[src/rtl/alu_cmd_sequencer.sv]
// ---------------------------------------------------------------------------
// alu_cmd_sequencer
//   Upstream driver for sequential_alu. Commands {a,b,sel} arrive on a
//   valid/ready port and wait in a small FIFO. They are issued to the ALU
//   inputs one at a time. Each registered ALU result comes back on a
//   valid/ready result port, together with an echo of its command.
//
//   Handshake rule (both ports): a transfer happens on a rising clk edge
//   where valid && ready are both 1. A valid source holds valid and its
//   payload stable until that transfer. ready may depend on state, but never
//   on valid in the same cycle.
//
// Ports
//   clk, reset               clock (rising edge); async active-high reset
//   cmd_valid/cmd_ready      command handshake; cmd_ready == !full
//   cmd_a, cmd_b, cmd_sel    command payload
//   alu_a, alu_b, alu_sel    registered drive into sequential_alu
//   alu_y                    registered result from sequential_alu
//   res_valid/res_ready      result handshake
//   res_y                    captured ALU result
//   res_a, res_b, res_sel    echo of the issued command
//   res_dz                   divide by zero (sel == 011 && b == 0)
//   ops_issued               count of issued commands, wraps at 2^CW
//   fsm_state                debug view of the sequencer state
//                            (0 IDLE, 1 DRIVE, 2 CAPTURE, 3 HOLD)
// ---------------------------------------------------------------------------
module alu_cmd_sequencer #(
   parameter int DEPTH = 4,
   parameter int DW    = 4,
   parameter int CW    = 8
) (
   input  logic          clk,
   input  logic          reset,
   input  logic          cmd_valid,
   output logic          cmd_ready,
   input  logic [DW-1:0] cmd_a,
   input  logic [DW-1:0] cmd_b,
   input  logic [2:0]    cmd_sel,
   output logic [DW-1:0] alu_a,
   output logic [DW-1:0] alu_b,
   output logic [2:0]    alu_sel,
   input  logic [DW-1:0] alu_y,
   output logic          res_valid,
   input  logic          res_ready,
   output logic [DW-1:0] res_y,
   output logic [DW-1:0] res_a,
   output logic [DW-1:0] res_b,
   output logic [2:0]    res_sel,
   output logic          res_dz,
   output logic [CW-1:0] ops_issued,
   output logic [1:0]    fsm_state
);

   localparam int AW = $clog2(DEPTH);
   localparam int EW = 2 * DW + 3;
   localparam logic [AW:0] PTR_ONE = 1;
   localparam logic [CW-1:0] CNT_ONE = 1;

   typedef enum logic [1:0] {
      S_IDLE    = 2'd0,
      S_DRIVE   = 2'd1,
      S_CAPTURE = 2'd2,
      S_HOLD    = 2'd3
   } state_t;

   state_t state, state_nx;

   // ------------------------------------------------------------------------
   // Command FIFO. The pointers carry one extra wrap bit, which tells full
   // apart from empty. cmd_ready comes from the registered pointers only.
   // A pop in the same cycle therefore never frees a slot for a push, so
   // there is no path from res_ready to cmd_ready.
   // ------------------------------------------------------------------------
   logic [EW-1:0] mem [DEPTH];
   logic [AW:0]   wr_ptr, rd_ptr;
   logic          empty, full, push, pop;
   logic [DW-1:0] head_a, head_b;
   logic [2:0]    head_sel;

   assign empty     = (wr_ptr == rd_ptr);
   assign full      = (wr_ptr[AW] != rd_ptr[AW]) &&
                      (wr_ptr[AW-1:0] == rd_ptr[AW-1:0]);
   assign cmd_ready = !full;
   assign push      = cmd_valid && cmd_ready;
   assign {head_a, head_b, head_sel} = mem[rd_ptr[AW-1:0]];

   always_ff @(posedge clk) begin
      if (push) begin
         mem[wr_ptr[AW-1:0]] <= {cmd_a, cmd_b, cmd_sel};
      end
   end

   always_ff @(posedge clk or posedge reset) begin
      if (reset) begin
         wr_ptr <= '0;
         rd_ptr <= '0;
      end else begin
         if (push) wr_ptr <= wr_ptr + PTR_ONE;
         if (pop)  rd_ptr <= rd_ptr + PTR_ONE;
      end
   end

   // ------------------------------------------------------------------------
   // FSM: state register
   // ------------------------------------------------------------------------
   always_ff @(posedge clk or posedge reset) begin
      if (reset) state <= S_IDLE;
      else       state <= state_nx;
   end

   // ------------------------------------------------------------------------
   // FSM: outputs. issue pops the FIFO head onto the ALU inputs. From HOLD,
   // the result must be taken first, so the next command goes out on the
   // same edge as the result handshake.
   // ------------------------------------------------------------------------
   logic issue, res_hs;

   always_comb begin
      issue  = 1'b0;
      res_hs = 1'b0;
      case (state)
         S_IDLE: issue = !empty;
         S_HOLD: begin
            res_hs = res_valid && res_ready;
            issue  = res_hs && !empty;
         end
         default: ;
      endcase
   end

   assign pop       = issue;
   assign fsm_state = state;

   // ------------------------------------------------------------------------
   // FSM: next state
   // ------------------------------------------------------------------------
   always_comb begin
      state_nx = state;
      case (state)
         S_IDLE:    if (issue) state_nx = S_DRIVE;
         S_DRIVE:   state_nx = S_CAPTURE;   // ALU samples alu_* at this edge
         S_CAPTURE: state_nx = S_HOLD;      // alu_y now holds the result
         S_HOLD:    if (res_hs) state_nx = issue ? S_DRIVE : S_IDLE;
         default:   state_nx = S_IDLE;
      endcase
   end

   // ------------------------------------------------------------------------
   // Datapath. alu_* change only on issue edges. Between operations they
   // keep the last command. res_* hold steady for the whole of HOLD.
   // ------------------------------------------------------------------------
   always_ff @(posedge clk or posedge reset) begin
      if (reset) begin
         alu_a      <= '0;
         alu_b      <= '0;
         alu_sel    <= '0;
         res_a      <= '0;
         res_b      <= '0;
         res_sel    <= '0;
         res_y      <= '0;
         res_dz     <= 1'b0;
         res_valid  <= 1'b0;
         ops_issued <= '0;
      end else begin
         if (issue) begin
            alu_a      <= head_a;
            alu_b      <= head_b;
            alu_sel    <= head_sel;
            res_a      <= head_a;
            res_b      <= head_b;
            res_sel    <= head_sel;
            ops_issued <= ops_issued + CNT_ONE;
         end
         if (state == S_CAPTURE) begin
            res_y     <= alu_y;
            res_dz    <= (alu_sel == 3'b011) && (alu_b == '0);
            res_valid <= 1'b1;
         end else if (res_hs) begin
            res_valid <= 1'b0;
         end
      end
   end

endmodule

[config.mk]
export PLATFORM = ihp-sg13g2
export DESIGN_NAME = alu_cmd_sequencer
export DESIGN_NICKNAME = d
export VERILOG_FILES = /design/src/rtl/alu_cmd_sequencer.sv
export SDC_FILE = /design/constraint.sdc
export NUM_CORES = 1
export LEC_CHECK = 0
export BUFFER_PORTS_ARGS = -buffer_cell sg13g2_buf_1
export CAP_MARGIN = 20
export CELL_PAD_IN_SITES_DETAIL_PLACEMENT = 1
export CELL_PAD_IN_SITES_GLOBAL_PLACEMENT = 1
export CORE_UTILIZATION = 52
export DETAILED_ROUTE_END_ITERATION = 12
export HOLD_SLACK_MARGIN = 0.08
export PLACE_DENSITY = 0.9
export SLEW_MARGIN = 30
export SYNTH_ARGS = -nofsm -noshare
export SYNTH_HDL_FRONTEND = slang
export SYNTH_SLANG_ARGS = --single-unit
[constraint.sdc]
create_clock -name clk -period 3.02 [get_ports clk]
set_clock_uncertainty 0.2 [all_clocks]
set_input_delay 0.453 -clock clk [delete_from_list [all_inputs] [get_ports clk]]
set_output_delay 0.453 -clock clk [all_outputs]
set_load 0.005 [all_outputs]
-- Word level (Yosys, flattened, before mapping)
Memories as Yosys holds them, arrays and structs flattened. A register that Yosys moved wholly into a read port is not among the register bits.
Index checks and enable logic that the tools add are counted.
- memories kept: 1
- logic and storage cells: 41
- register bits after elaboration: 22
- memory bits (writable): 44
- input port bits: 19
- output and inout port bits: 39
- latch bits: 0
- ROM bits: 0
- memories (memory ; depth ; width ; rd ports ; clocked after Yosys merged registers in ; wr ports ; RTL line ; text):
    mem ; 4 ; 11 ; 1 ; 1 ; 1 ; 74 ; logic [EW-1:0] mem [DEPTH];
- shift-type cells: 0
- eq/ne operators: 9
- bitwise operators: 0
- reduce and logical (&&, ||, !) cells: 11
- div/mod/pow operators: 0
- $lt $le $gt $ge: 0
- multipliers: 0
- muxes and demuxes: 10
- $add $sub $neg: 3
- operator list (cell ; count):
    adder 8 x 1 -> 8 bit (second input constant) ; 1
    one-hot mux 2 bit (4 select lines) ; 1
    adder 3 x 1 -> 3 bit (second input constant) ; 2
    2-to-1 mux 1 bit ; 6
    logical AND 1 bit ; 5
    == test 2 bit (second input constant) ; 2
    logical NOT 4 bit ; 1
    2-to-1 mux 2 bit ; 2
    != test 2 bit (second input constant) ; 2
    == test 3 x 2 -> 1 bit (second input constant) ; 1
    == test 3 bit ; 1
    == test 2 x 1 -> 1 bit (second input constant) ; 1
    == test 2 bit ; 1
    logical NOT 1 bit ; 2
    logical NOT 2 bit ; 1
    one-hot mux 1 bit (2 select lines) ; 1
    AND reduction 2 bit ; 1
    nonzero test 2 bit ; 1
    != test 1 bit ; 1

-- Logic depth before layout (Yosys ltp)
Gate-level depths: netlist (run 1).
- depth in word-level cells: 7
- mapped depth: 7
- mapped depth without buffers: 4

-- Least setup slack after synthesis (run 1)
No wires, ideal clock.
- path type: input-to-reg
- start: input res_ready
- end: register res_b[0]
- path buffers: 2
- setup time: 0.122 ns
- data arrival time: 1.091 ns
- data required time: 2.698 ns
- slack: 1.607 ns
- stages on the path: 6
- path through: nand4_1 -> o21ai_1 -> and2_1 -> buf_2 -> buf_4 -> mux2_1
- cells in the longest elaborated chain, start to end: 3
- RTL lines (what ; RTL line ; text):
    from (decl) ; 44 ; input logic res_ready,
    logical AND 1 bit ; 124 ; res_hs = res_valid && res_ready;
    logical AND 1 bit ; 125 ; issue = res_hs && !empty;
    one-hot mux 1 bit (2 select lines) ; 121 ; case (state)
    to (signal assigned) ; 158 ; res_b <= '0;
    to (signal assigned) ; 170 ; res_b <= head_b;
    to (decl) ; 47 ; output logic [DW-1:0] res_b,
Every way passes these cells.
A chain may end at the register's enable or synchronous reset.

-- Worst setup path after layout (run 1)
- start: register rd_ptr[1]
- end: output cmd_ready
- cells in the longest elaborated chain, start to end: 3
- RTL lines (what ; RTL line ; text):
    from (decl) ; 75 ; logic [AW:0] wr_ptr, rd_ptr;
    from (signal assigned) ; 99 ; if (pop) rd_ptr <= rd_ptr + PTR_ONE;
    == test 2 bit ; 82 ; (wr_ptr[AW-1:0] == rd_ptr[AW-1:0]);
    logical AND 1 bit ; 81 ; assign full = (wr_ptr[AW] != rd_ptr[AW]) &&
    logical NOT 1 bit ; 83 ; assign cmd_ready = !full;
    to (decl) ; 35 ; output logic cmd_ready,
Every way passes these cells.

==> summary.md, run 1 <==
| Metric | Value |
|---|---|
| Status | `finished, violations left` |
| Failing checks | `fanout limit` |
| RSZ-0062 raised after global routing | `false` |
| Num tapcells | `0` |
| Reg2reg end | `mem[3][2]$_DFFE_PP_` |
| Initial antenna violation count | `0` |
| Skew-Pair Late Insertion Delay | `340 ps` |
| Row Count | `28` |
| Ratio of final minimum period to clock period | `63.1%` |
| Clock transition at path regs | `30 ps` |
| Clock tree from TritonCTS | `done` |
| Share of cells above drive strength 1 | `6.41%` |
| Antenna diode count | `0` |
| I/O Buffers | `57` |
| Mapped Avg Cell Area | `26.9 um2` |
| Total CTS buffers | `17` |
| Final Max Slew Viols | `0` |
| Predominant post-synthesis flop cell | `dfrbpq_1` |
| Via-to-Cell Ratio | `5.94` |
| Post-CTS Setup Inserts | `0` |
| DRC | `0` |
| Sequential share of the synthesized area | `60.5%` |
| DR WL/cell | `29.4 um` |
| Crit end category | `output pin` |
| Distinct cell type count after synthesis | `26` |
| Reg2reg start | `rd_ptr[1]$_DFFE_PP0P_` |
| Post-Route WL | `10100 um` |
| Stages on worst setup path | `4` |
| Buffers plus inverters on the worst setup path | `2` |
| Largest net degree at the start of global routing | `17` |
| Hold WC Path Type | `register to register` |
| Pins over their fanout limit | `1` |
| Critical path arrival | `1250 ps` |
| Largest delay share family, worst path | `flip-flops` |
| Hold Path Stages | `1` |
| Post-Synthesis Cells | `232` |
| Global Route Usage Sum | `7.11%` |
| Maximum fanout along the worst path | `7` |
| Post-CTS Resized | `0` |
| Root Driver | `buf_4` |
| Hold path startpoint | `ops_issued[7]$_DFFE_PP0P_` |
| Longest Clk Path Bufs | `2` |
| DRT iter0 DRCs | `77` |
| Startpoint Class | `register` |
| R2R depth | `5` |
| Worst slew margin | `79.6%` |
| Worst setup path class | `register to output pin` |
| Synth cell count leaders | `dfrbpq_1, mux2_1, buf_1` |
| Vias in the first global route | `2324` |
| Ys Warns | `1` |
| Post-DP HPWL | `7430 um` |
| First-pass GRT wire length | `16300 um` |
| Crit-path max cell delay | `290 ps` |
| Core Area | `0.0115 mm2` |
| Setup TNS Final | `0 ps` |
| Via count | `2036` |
| Cell area power density | `549 mW/mm2` |
| CTS HTree Levels | `4` |
| Post-layout min period | `1900 ps` |
| Final setup fails | `0` |
| Area growth syn-to-layout | `15.6%` |
| Die Wd | `144 um` |
| Grt ovf | `0` |
| Top cell type's share of synthesized area | `60.5%` |
| Seq cells post-synth | `77` |
| Post-CTS Hold Buffers | `0` |
| Router iterations before antenna repair | `4` |
| Actual slew at the worst max-slew pin | `511 ps` |
| Hold EP | `ops_issued[7]$_DFFE_PP0P_` |
| Full die area | `0.0209 mm2` |
| Initial Utilization | `54.0%` |
| Count leader, synth | `dfrbpq_1` |
| Critical Path RT | `2370 ps` |
| DIE HEIGHT | `144 um` |
| Maximum VDD drop | `5.30 mV` |
| MaxCap Viol Count | `0` |
| GPL Wtd Cong | `0.508` |
| Top cells by area, synth | `dfrbpq_1, mux2_1, mux4_1` |
| Fmax | `0.525 GHz` |
| Post-route ant nets | `0` |
| Leakage power total | `284 nW` |
| Final Core Density | `62.4%` |
| NumNets Final | `361` |
| Slowest cell on the critical path | `dfrbpq_1` |
| Dominant cell type by area after synthesis | `dfrbpq_1` |
| Sink Count | `77` |
| FF-to-FF setup slack | `1230 ps` |
| Synth Cell Area | `0.00623 mm2` |
| # IOs | `58` |
| Fin. Hold Viols | `0` |
| Worst path cell trace | `xor2_1 > nor3_2 > inv_1 > buf_1` |
worst max-delay path by stage:
stage	end	startpoint	slack (ps)
after floorplan	fsm_state[0]$_DFFE_PP0P_	reset	1590
after global placement	res_b[1]$_DFFE_PP0P_	res_ready	1230
after detailed placement	mem[3][2]$_DFFE_PP_	cmd_valid	1200
after CTS	cmd_ready	rd_ptr[1]$_DFFE_PP0P_	1100
after global routing	cmd_ready	rd_ptr[1]$_DFFE_PP0P_	1000
final	cmd_ready	rd_ptr[1]$_DFFE_PP0P_	1120
stage by stage:
stage               std cells  hold slack, ps  worst slack [ps]  area (um2)  power [mW]
global route              343            86.3               997        7200        4.15
detailed placement        323            70.5              1200        6790        3.31
finish                    343            83.8              1120        7200        3.95
floorplan                 275            65.6              1590        6540        3.05
global placement          323            70.8              1230        6790        3.27
CTS                       343            82.2              1100        7200        3.98
per-layer routing:
| layer | wire [um] | share of wire (%) | vias to the layer above | GRT usage (%) |
|---|---|---|---|---|
| Metal4 | 151 | 1.5 | 0 | 0.219 |
| Metal1 | - | - | 1069 | - |
| Metal3 | 4370 | 43 | 16 | 10.4 |
| Metal5 | 0 | 0 | - | 0 |
| Metal2 | 5570 | 55 | 951 | 18.8 |
cells in the final DEF (no fill, tap or decap):
cell type   n
and4_1      1
a21oi_1     2
and2_1      3
xor2_1      9
mux2_1     59
xnor2_1     9
dfrbpq_1   77
nor2_1      2
a21o_1      1
nor4_2      1
nand3_1     3
nor4_1      1
and3_1      4
nand4_1     6
mux4_1     11
inv_1      10
nand2_1     4
buf_8      16
nand2b_1    1
tiehi      44
buf_1      71
nand3b_1    1
o21ai_1     2
nor3_2      4
buf_4       1
registers in the layout (all words and copies together), names as in the netlist:
name,flops
res_y,4
ops_issued,8
res_dz,1
res_a,4
fsm_state,2
rd_ptr,3
res_sel,3
mem,44
wr_ptr,3
res_b,4
res_valid,1
final cells by class:
| cell class | instances | area [um2] |
|---|---|---|
| Clock inverter | 3 | 16.3 |
| Fill cell | 659 | 4330 |
| Tie cell | 44 | 319 |
| Multi-Input combinational cell | 124 | 2150 |
| Inverter | 7 | 38.1 |
| Clock buffer | 17 | 392 |
| Sequential cell | 77 | 3770 |
| Timing Repair Buffer | 71 | 515 |
cells by family after synthesis:
| kind of cell | after synthesis | share of synthesized area, % |
|---|---|---|
| compound gates | 5 | 0.786 |
| xor+xnor | 18 | 4.19 |
| buf+inv | 30 | 4.86 |
| flops | 77 | 60.5 |
| mux | 70 | 23.9 |
| other cells | 1 | 0.116 |
| simple gates | 31 | 5.59 |
power by group:
| part | internal [mW] | switching [mW] |
|---|---|---|
| Sequential | 2.05 | 0.219 |
| Combinational | 0.621 | 0.403 |
| Clock | 0.402 | 0.260 |
(Power assumes the default switching activity.)
==> run 2, diff against run 1 <==
--- a/config.mk
+++ b/config.mk
@@ -5,14 +5,15 @@
 export SDC_FILE = /design/constraint.sdc
 export NUM_CORES = 1
 export LEC_CHECK = 0
+export ABC_AREA = 1
 export BUFFER_PORTS_ARGS = -buffer_cell sg13g2_buf_1
 export CAP_MARGIN = 20
 export CELL_PAD_IN_SITES_DETAIL_PLACEMENT = 1
 export CELL_PAD_IN_SITES_GLOBAL_PLACEMENT = 1
-export CORE_UTILIZATION = 52
+export CORE_UTILIZATION = 41
 export DETAILED_ROUTE_END_ITERATION = 12
 export HOLD_SLACK_MARGIN = 0.08
-export PLACE_DENSITY = 0.9
+export PLACE_DENSITY = 0.8
 export SLEW_MARGIN = 30
 export SYNTH_ARGS = -nofsm -noshare
 export SYNTH_HDL_FRONTEND = slang
==> constraint.sdc (replaced) <==
create_clock -name clk -period 1.57 [get_ports clk]
set_clock_uncertainty 0.2 [all_clocks]
set_input_delay 0.2355 -clock clk [delete_from_list [all_inputs] [get_ports clk]]
set_output_delay 0.2355 -clock clk [all_outputs]
set_load 0.005 [all_outputs]
==> run 2 against run 1 <==
  * The flow still finishes with violations (fanout limit)
  * Via count increased by 50%
  * Hold slack improved by 5.7 ps
  * Count of clock-buffer cells in the layout unchanged
  * Sequential share of layout area decreased by 5.7 points
==> summary.md, run 2 <==
| Metric | Value |
|---|---|
| Status | `finished, violations left` |
| Failing checks | `fanout limit` |
| Most used cell, CP | `nand2_1` |
| Final setup margin | `21.1 ps` |
| Synth Cell Area | `0.00668 mm2` |
| Largest register FFs | `44` |
| Post-DP HPWL | `10100 um` |
| Multi-input gate area | `0.00229 mm2` |
| Fmax | `0.646 GHz` |
| Via count | `3047` |
| Design Power | `7.73 mW` |
| Via-to-Cell Ratio | `5.53` |
| Post-route ant nets | `0` |
| Startpoint Class | `register` |
| Core Area | `0.0159 mm2` |
| I/O Buffers | `57` |
| Mapped Avg Cell Area | `16.8 um2` |
| Worst setup path class | `register to register` |
| Row Count | `33` |
| Top cells by area, synth | `dfrbpq_1, nand2_1, o21ai_1` |
| Root Driver | `buf_4` |
| Crit end category | `register` |
| MaxCap Viol Count | `0` |
| Initial antenna violation count | `0` |
| Post-Synthesis Cells | `397` |
| Critical path arrival | `1570 ps` |
| Total CTS buffers | `17` |
| Post-Route WL | `13600 um` |
| Seq cells post-synth | `77` |
| Ys Warns | `1` |
| Commonest non-fill, non-tap cell in the layout | `nand2_1` |
| Hold WC Path Type | `register to register` |
| Full die area | `0.0264 mm2` |
| Fin. Hold Viols | `0` |
| Maximum VDD drop | `13.5 mV` |
| Leakage power total | `472 nW` |
| Global Route Usage Sum | `7.09%` |
| Skew-Pair Late Insertion Delay | `330 ps` |
| Commonest cells after routing, fill and taps aside | `nand2_1, buf_1, dfrbpq_1` |
| Sequential share of the synthesized area | `56.5%` |
| Cell area power density | `956 mW/mm2` |
| Count leader, synth | `nand2_1` |
| Final Instance Area | `0.00808 mm2` |
| Setup TNS Final | `0 ps` |
| Largest net degree at the start of global routing | `17` |
| Router iterations before antenna repair | `4` |
| Initial Utilization | `42.1%` |
| Top cell type's share of synthesized area | `56.5%` |
| Share of cells above drive strength 1 | `6.53%` |
| Final Core Density | `50.9%` |
| Actual slew at the worst max-slew pin | `268 ps` |
| Reg2reg start | `rd_ptr[1]$_DFFE_PP0P_` |
| Sink Count | `77` |
| Antenna diode count | `0` |
| Worst path cell trace | `xnor2_1 > nand2_1 > nor2b_1 > nor3_2 > nand3_1 > nand2_1 > dlygate4sd3_1` |
| WHS | `89.6 ps` |
| Crit-path max cell delay | `370 ps` |
| CTS HTree Levels | `4` |
| Ratio of final minimum period to clock period | `98.7%` |
| Critical Path RT | `1590 ps` |
| Maximum fanout along the worst path | `6` |
| Filler cells | `1113` |
| Worst slew margin | `89.3%` |
| Final setup fails | `0` |
| First-pass GRT wire length | `21200 um` |
| NumNets Final | `569` |
| Worst setup path start | `rd_ptr[1]$_DFFE_PP0P_` |
| FF+latch area | `0.00378 mm2` |
| Slowest cell on the critical path | `dlygate4sd3_1` |
| Post-layout min period | `1550 ps` |
| Area growth syn-to-layout | `21.0%` |
| Dominant cell type by area after synthesis | `dfrbpq_1` |
| Placed cells | `499` |
| Clock transition at path regs | `30 ps` |
| Num tapcells | `0` |
| Vias in the first global route | `3237` |
| Worst slack at placement | `136 ps` |
| DRC | `0` |
| Distinct cell type count after synthesis | `26` |
| Longest Clk Path Bufs | `2` |
| DIE HEIGHT | `163 um` |
| Predominant post-synthesis flop cell | `dfrbpq_1` |
| DRT iter0 DRCs | `195` |
| Hold path startpoint | `res_dz$_DFFE_PP0P_` |
| Final Max Slew Viols | `0` |
| Synth cell count leaders | `nand2_1, dfrbpq_1, o21ai_1` |
| Placed inst area | `0.00726 mm2` |
| Clock tree from TritonCTS | `done` |
| DR WL/cell | `24.7 um` |
| GPL Wtd Cong | `0.474` |
| FF-to-FF setup slack | `20 ps` |
| # IOs | `58` |
| Die Wd | `163 um` |
| Grt ovf | `0` |
| Post-Layout Cell Count | `551` |
| Pins over their fanout limit | `1` |
==> run 2: final cells by class <==
cell class              instances  area share (%)
clock buffers                  17            4.85
repair buffers                121            13.5
multi-input cells             253            28.4
inverters                      36            2.42
tie cells                      44            3.95
clock inverters                 3           0.202
flip-flops and latches         77            46.7
==> run 2: logic make-up (layout without fill, tap and decap cells) <==
group,Yosys count,after routing,share of synthesized area (%)
xor gates and xnor gates,17,17,3.69
AOI/OAI and AO/OA,61,61,8.69
other,1,44,0.109
muxes,4,4,1.09
and+or+nand+nor,171,171,20.9
DFF,77,77,56.5
buffers and inverters,66,177,9.07
==> run 2: layer usage <==
metal	routed length, um	vias up	global-route usage (%)
Metal1	-	1590	-
Metal5	9	-	0
Metal3	5900	41	10.7
Metal2	7550	1412	18.4
Metal4	144	4	0.0694
==> run 2: report_power, final <==
part / internal [mW] / switching, mW
Combinational: 0.951 / 1.25
Clock: 0.773 / 0.515
Sequential: 3.85 / 0.390
Total: 5.58 / 2.15
==> run 2: worst paths after layout <==
path / to / cells after the start
worst max-delay path: mem[1][6]$_DFFE_PP_ / 7
worst min-delay path: res_dz$_DFFE_PP0P_ / 2
worst max register to register: mem[1][6]$_DFFE_PP_ / 7
worst min register to register: res_dz$_DFFE_PP0P_ / 2
max in group asynchronous: res_a[1]$_DFFE_PP0P_ / 4
min in group asynchronous: res_y[0]$_DFFE_PP0P_ / 3
==> run 2: critical path: cells and delay by family (launching register included) <==
kind	cells	cell delay, ps
AND/OR/NAND/NOR	5	520
buffers and inverters	1	370
flip-flops	1	220
XOR/XNOR	1	120
==> run 2: what timing repair did <==
action	4_1_cts	5_1_grt
endpoints found under the setup margin	0	5
resized for setup	0	2
hold buffers	20	0
setup buffers	0	12
hold endpoints to repair	57	0
==> run 3, diff against run 2 <==
--- a/config.mk
+++ b/config.mk
@@ -10,10 +10,10 @@
 export CAP_MARGIN = 20
 export CELL_PAD_IN_SITES_DETAIL_PLACEMENT = 1
 export CELL_PAD_IN_SITES_GLOBAL_PLACEMENT = 1
-export CORE_UTILIZATION = 41
+export CORE_UTILIZATION = 49
 export DETAILED_ROUTE_END_ITERATION = 12
 export HOLD_SLACK_MARGIN = 0.08
-export PLACE_DENSITY = 0.8
+export PLACE_DENSITY = 0.9
 export SLEW_MARGIN = 30
 export SYNTH_ARGS = -nofsm -noshare
 export SYNTH_HDL_FRONTEND = slang
==> constraint.sdc (replaced) <==
create_clock -name clk -period 1.8 [get_ports clk]
set_clock_uncertainty 0.2 [all_clocks]
set_input_delay 0.27 -clock clk [delete_from_list [all_inputs] [get_ports clk]]
set_output_delay 0.27 -clock clk [all_outputs]
set_load 0.005 [all_outputs]
==> run 3 against run 2 <==
  * The flow still finishes with violations (fanout limit)
  * Flip-flop and latch count stayed put
  * Design area fell by 2.1%
  * Worst setup slack gained 270 ps
  * Wire length barely moved
==> summary.md, run 3 (synthesized netlist as in run 2, its figures left out) <==
| Metric | Value |
|---|---|
| Status | `finished, violations left` |
| Failing checks | `fanout limit` |
| Leakage power total | `317 nW` |
| First-pass GRT wire length | `21900 um` |
| Hold WC Path Type | `register to register` |
| Setup TNS Final | `0 ps` |
| I/O Buffers | `57` |
| MaxCap Viol Count | `0` |
| Post-layout min period | `1500 ps` |
| Hold path startpoint | `mem[2][9]$_DFFE_PP_` |
| Post-CTS Setup Inserts | `0` |
| Share of cells above drive strength 1 | `5.24%` |
| Antenna diode count | `0` |
| Grt ovf | `0` |
| NumNets Final | `552` |
| Initial antenna violation count | `0` |
| Filler cells | `889` |
| Largest register FFs | `44` |
| Global Route Usage Sum | `8.35%` |
| Row Count | `30` |
| Final setup margin | `296 ps` |
| Pins over their fanout limit | `1` |
| Hold EP | `mem[2][9]$_DFFE_PP_` |
| DRC | `0` |
| Post-DP HPWL | `10300 um` |
| Critical path arrival | `1500 ps` |
| Crit-path max cell delay | `270 ps` |
| Post-CTS Hold Buffers | `18` |
| Critical Path RT | `1790 ps` |
| Post-route ant nets | `0` |
| Worst path cell trace | `xnor2_1 > nand2_1 > nor2b_1 > nor2_2 > nand2_2 > buf_1 > nand2_1 > o21ai_1` |
| FF+latch area | `0.00377 mm2` |
| RSZ-0062 raised after global routing | `false` |
| Reg2reg end | `mem[0][5]$_DFFE_PP_` |
| CTS HTree Levels | `4` |
| Vias in the first global route | `3177` |
| Multi-input gate area | `0.00229 mm2` |
| Slowest cell on the critical path | `dfrbpq_1` |
| Fin. Hold Viols | `0` |
| Largest net degree at the start of global routing | `17` |
| Maximum fanout along the worst path | `8` |
| Total CTS buffers | `17` |
| Placed inst area | `0.00721 mm2` |
| Die Wd | `152 um` |
| Num tapcells | `0` |
| Clock tree from TritonCTS | `done` |
| Full die area | `0.0230 mm2` |
| Hold Path Stages | `2` |
| Area growth syn-to-layout | `18.5%` |
| FF-to-FF setup slack | `300 ps` |
| Core Area | `0.0132 mm2` |
| DRT iter0 DRCs | `134` |
| Maximum VDD drop | `12.3 mV` |
| Cell area power density | `838 mW/mm2` |
| Worst setup path class | `register to register` |
| Commonest non-fill, non-tap cell in the layout | `nand2_1` |
| GPL Wtd Cong | `0.548` |
| Initial Utilization | `50.7%` |
| Crit end category | `register` |
| Sink Count | `77` |
| Ratio of final minimum period to clock period | `83.6%` |
| Design Power | `6.63 mW` |
| Final Instance Area | `0.00791 mm2` |
| Via-to-Cell Ratio | `5.56` |
| Worst slew margin | `88.4%` |
| Skew-Pair Late Insertion Delay | `340 ps` |
| Reg2reg start | `wr_ptr[0]$_DFFE_PP0P_` |
| DIE HEIGHT | `152 um` |
| Commonest cells after routing, fill and taps aside | `nand2_1, buf_1, dfrbpq_1` |
| DR WL/cell | `25.5 um` |
| Via count | `2969` |
| Longest Clk Path Bufs | `2` |
| Actual slew at the worst max-slew pin | `292 ps` |
| Clock transition at path regs | `30 ps` |
| Most used cell, CP | `nand2_1` |
| Final setup fails | `0` |
| Fmax | `0.665 GHz` |
| Post-Route WL | `13600 um` |
| Root Driver | `buf_4` |
| Post-CTS Resized | `0` |
| Worst slack at placement | `329 ps` |
| Final Max Slew Viols | `0` |
| R2R depth | `8` |
| # IOs | `58` |
| Startpoint Class | `register` |
| Router iterations before antenna repair | `4` |
==> run 3: changes by cell type in the layout (fill, tap and decap cells not counted), sizes merged <==
cell | previous run | this run
buf | 118 | 103
dlygate4sd3 | 20 | 18
==> run 3: stage by stage <==
step	cells	hold slack, ps	util (%)
floorplan	440	64.7	-
global placement	496	77.6	54.8
detailed placement	496	82.4	54.8
CTS	534	92.7	60.1
global route	534	104	60.1
finish	534	90.2	60.1
==> run 3: area by class of cell <==
cell class / instances / share of cell area [%]
flip-flops and latches: 77 / 47.7
multi-input cells: 253 / 29.0
clock buffers: 17 / 4.95
repair buffers: 104 / 11.7
tie cells: 44 / 4.03
inverters: 36 / 2.48
clock inverters: 3 / 0.206
==> run 3: power by group <==
group,internal [mW],switching (mW)
clock,0.675,0.445
combinational,0.738,1.08
sequential,3.36,0.336
==> run 3: how the worst max path moves through the flow <==
stage,to,slack (ps),start
finish,mem[0][5]$_DFFE_PP_,300,wr_ptr[0]$_DFFE_PP0P_
global route,mem[0][5]$_DFFE_PP_,140,wr_ptr[0]$_DFFE_PP0P_
CTS,mem[0][5]$_DFFE_PP_,290,wr_ptr[0]$_DFFE_PP0P_
detailed placement,mem[0][5]$_DFFE_PP_,330,wr_ptr[0]$_DFFE_PP0P_
global placement,res_sel[1]$_DFFE_PP0P_,390,rd_ptr[1]$_DFFE_PP0P_
floorplan,fsm_state[0]$_DFFE_PP0P_,550,reset
==> run 3: critical path, delay by kind of cell (launching register included) <==
family                 cells  cell delay (ps)
AO/OA/AOI/OAI              1               70
XOR/XNOR                   1              140
buffers and inverters      1              200
flip-flops                 1              270
AND/OR/NAND/NOR            5              500
==> run 3: per-layer routing <==
metal   GRT usage, %  vias up  wire [um]
Metal1             -     1556          -
Metal2          22.7     1368       7760
Metal3          12.0       41       5610
Metal4        0.0394        4        213
Metal5             0        -         12
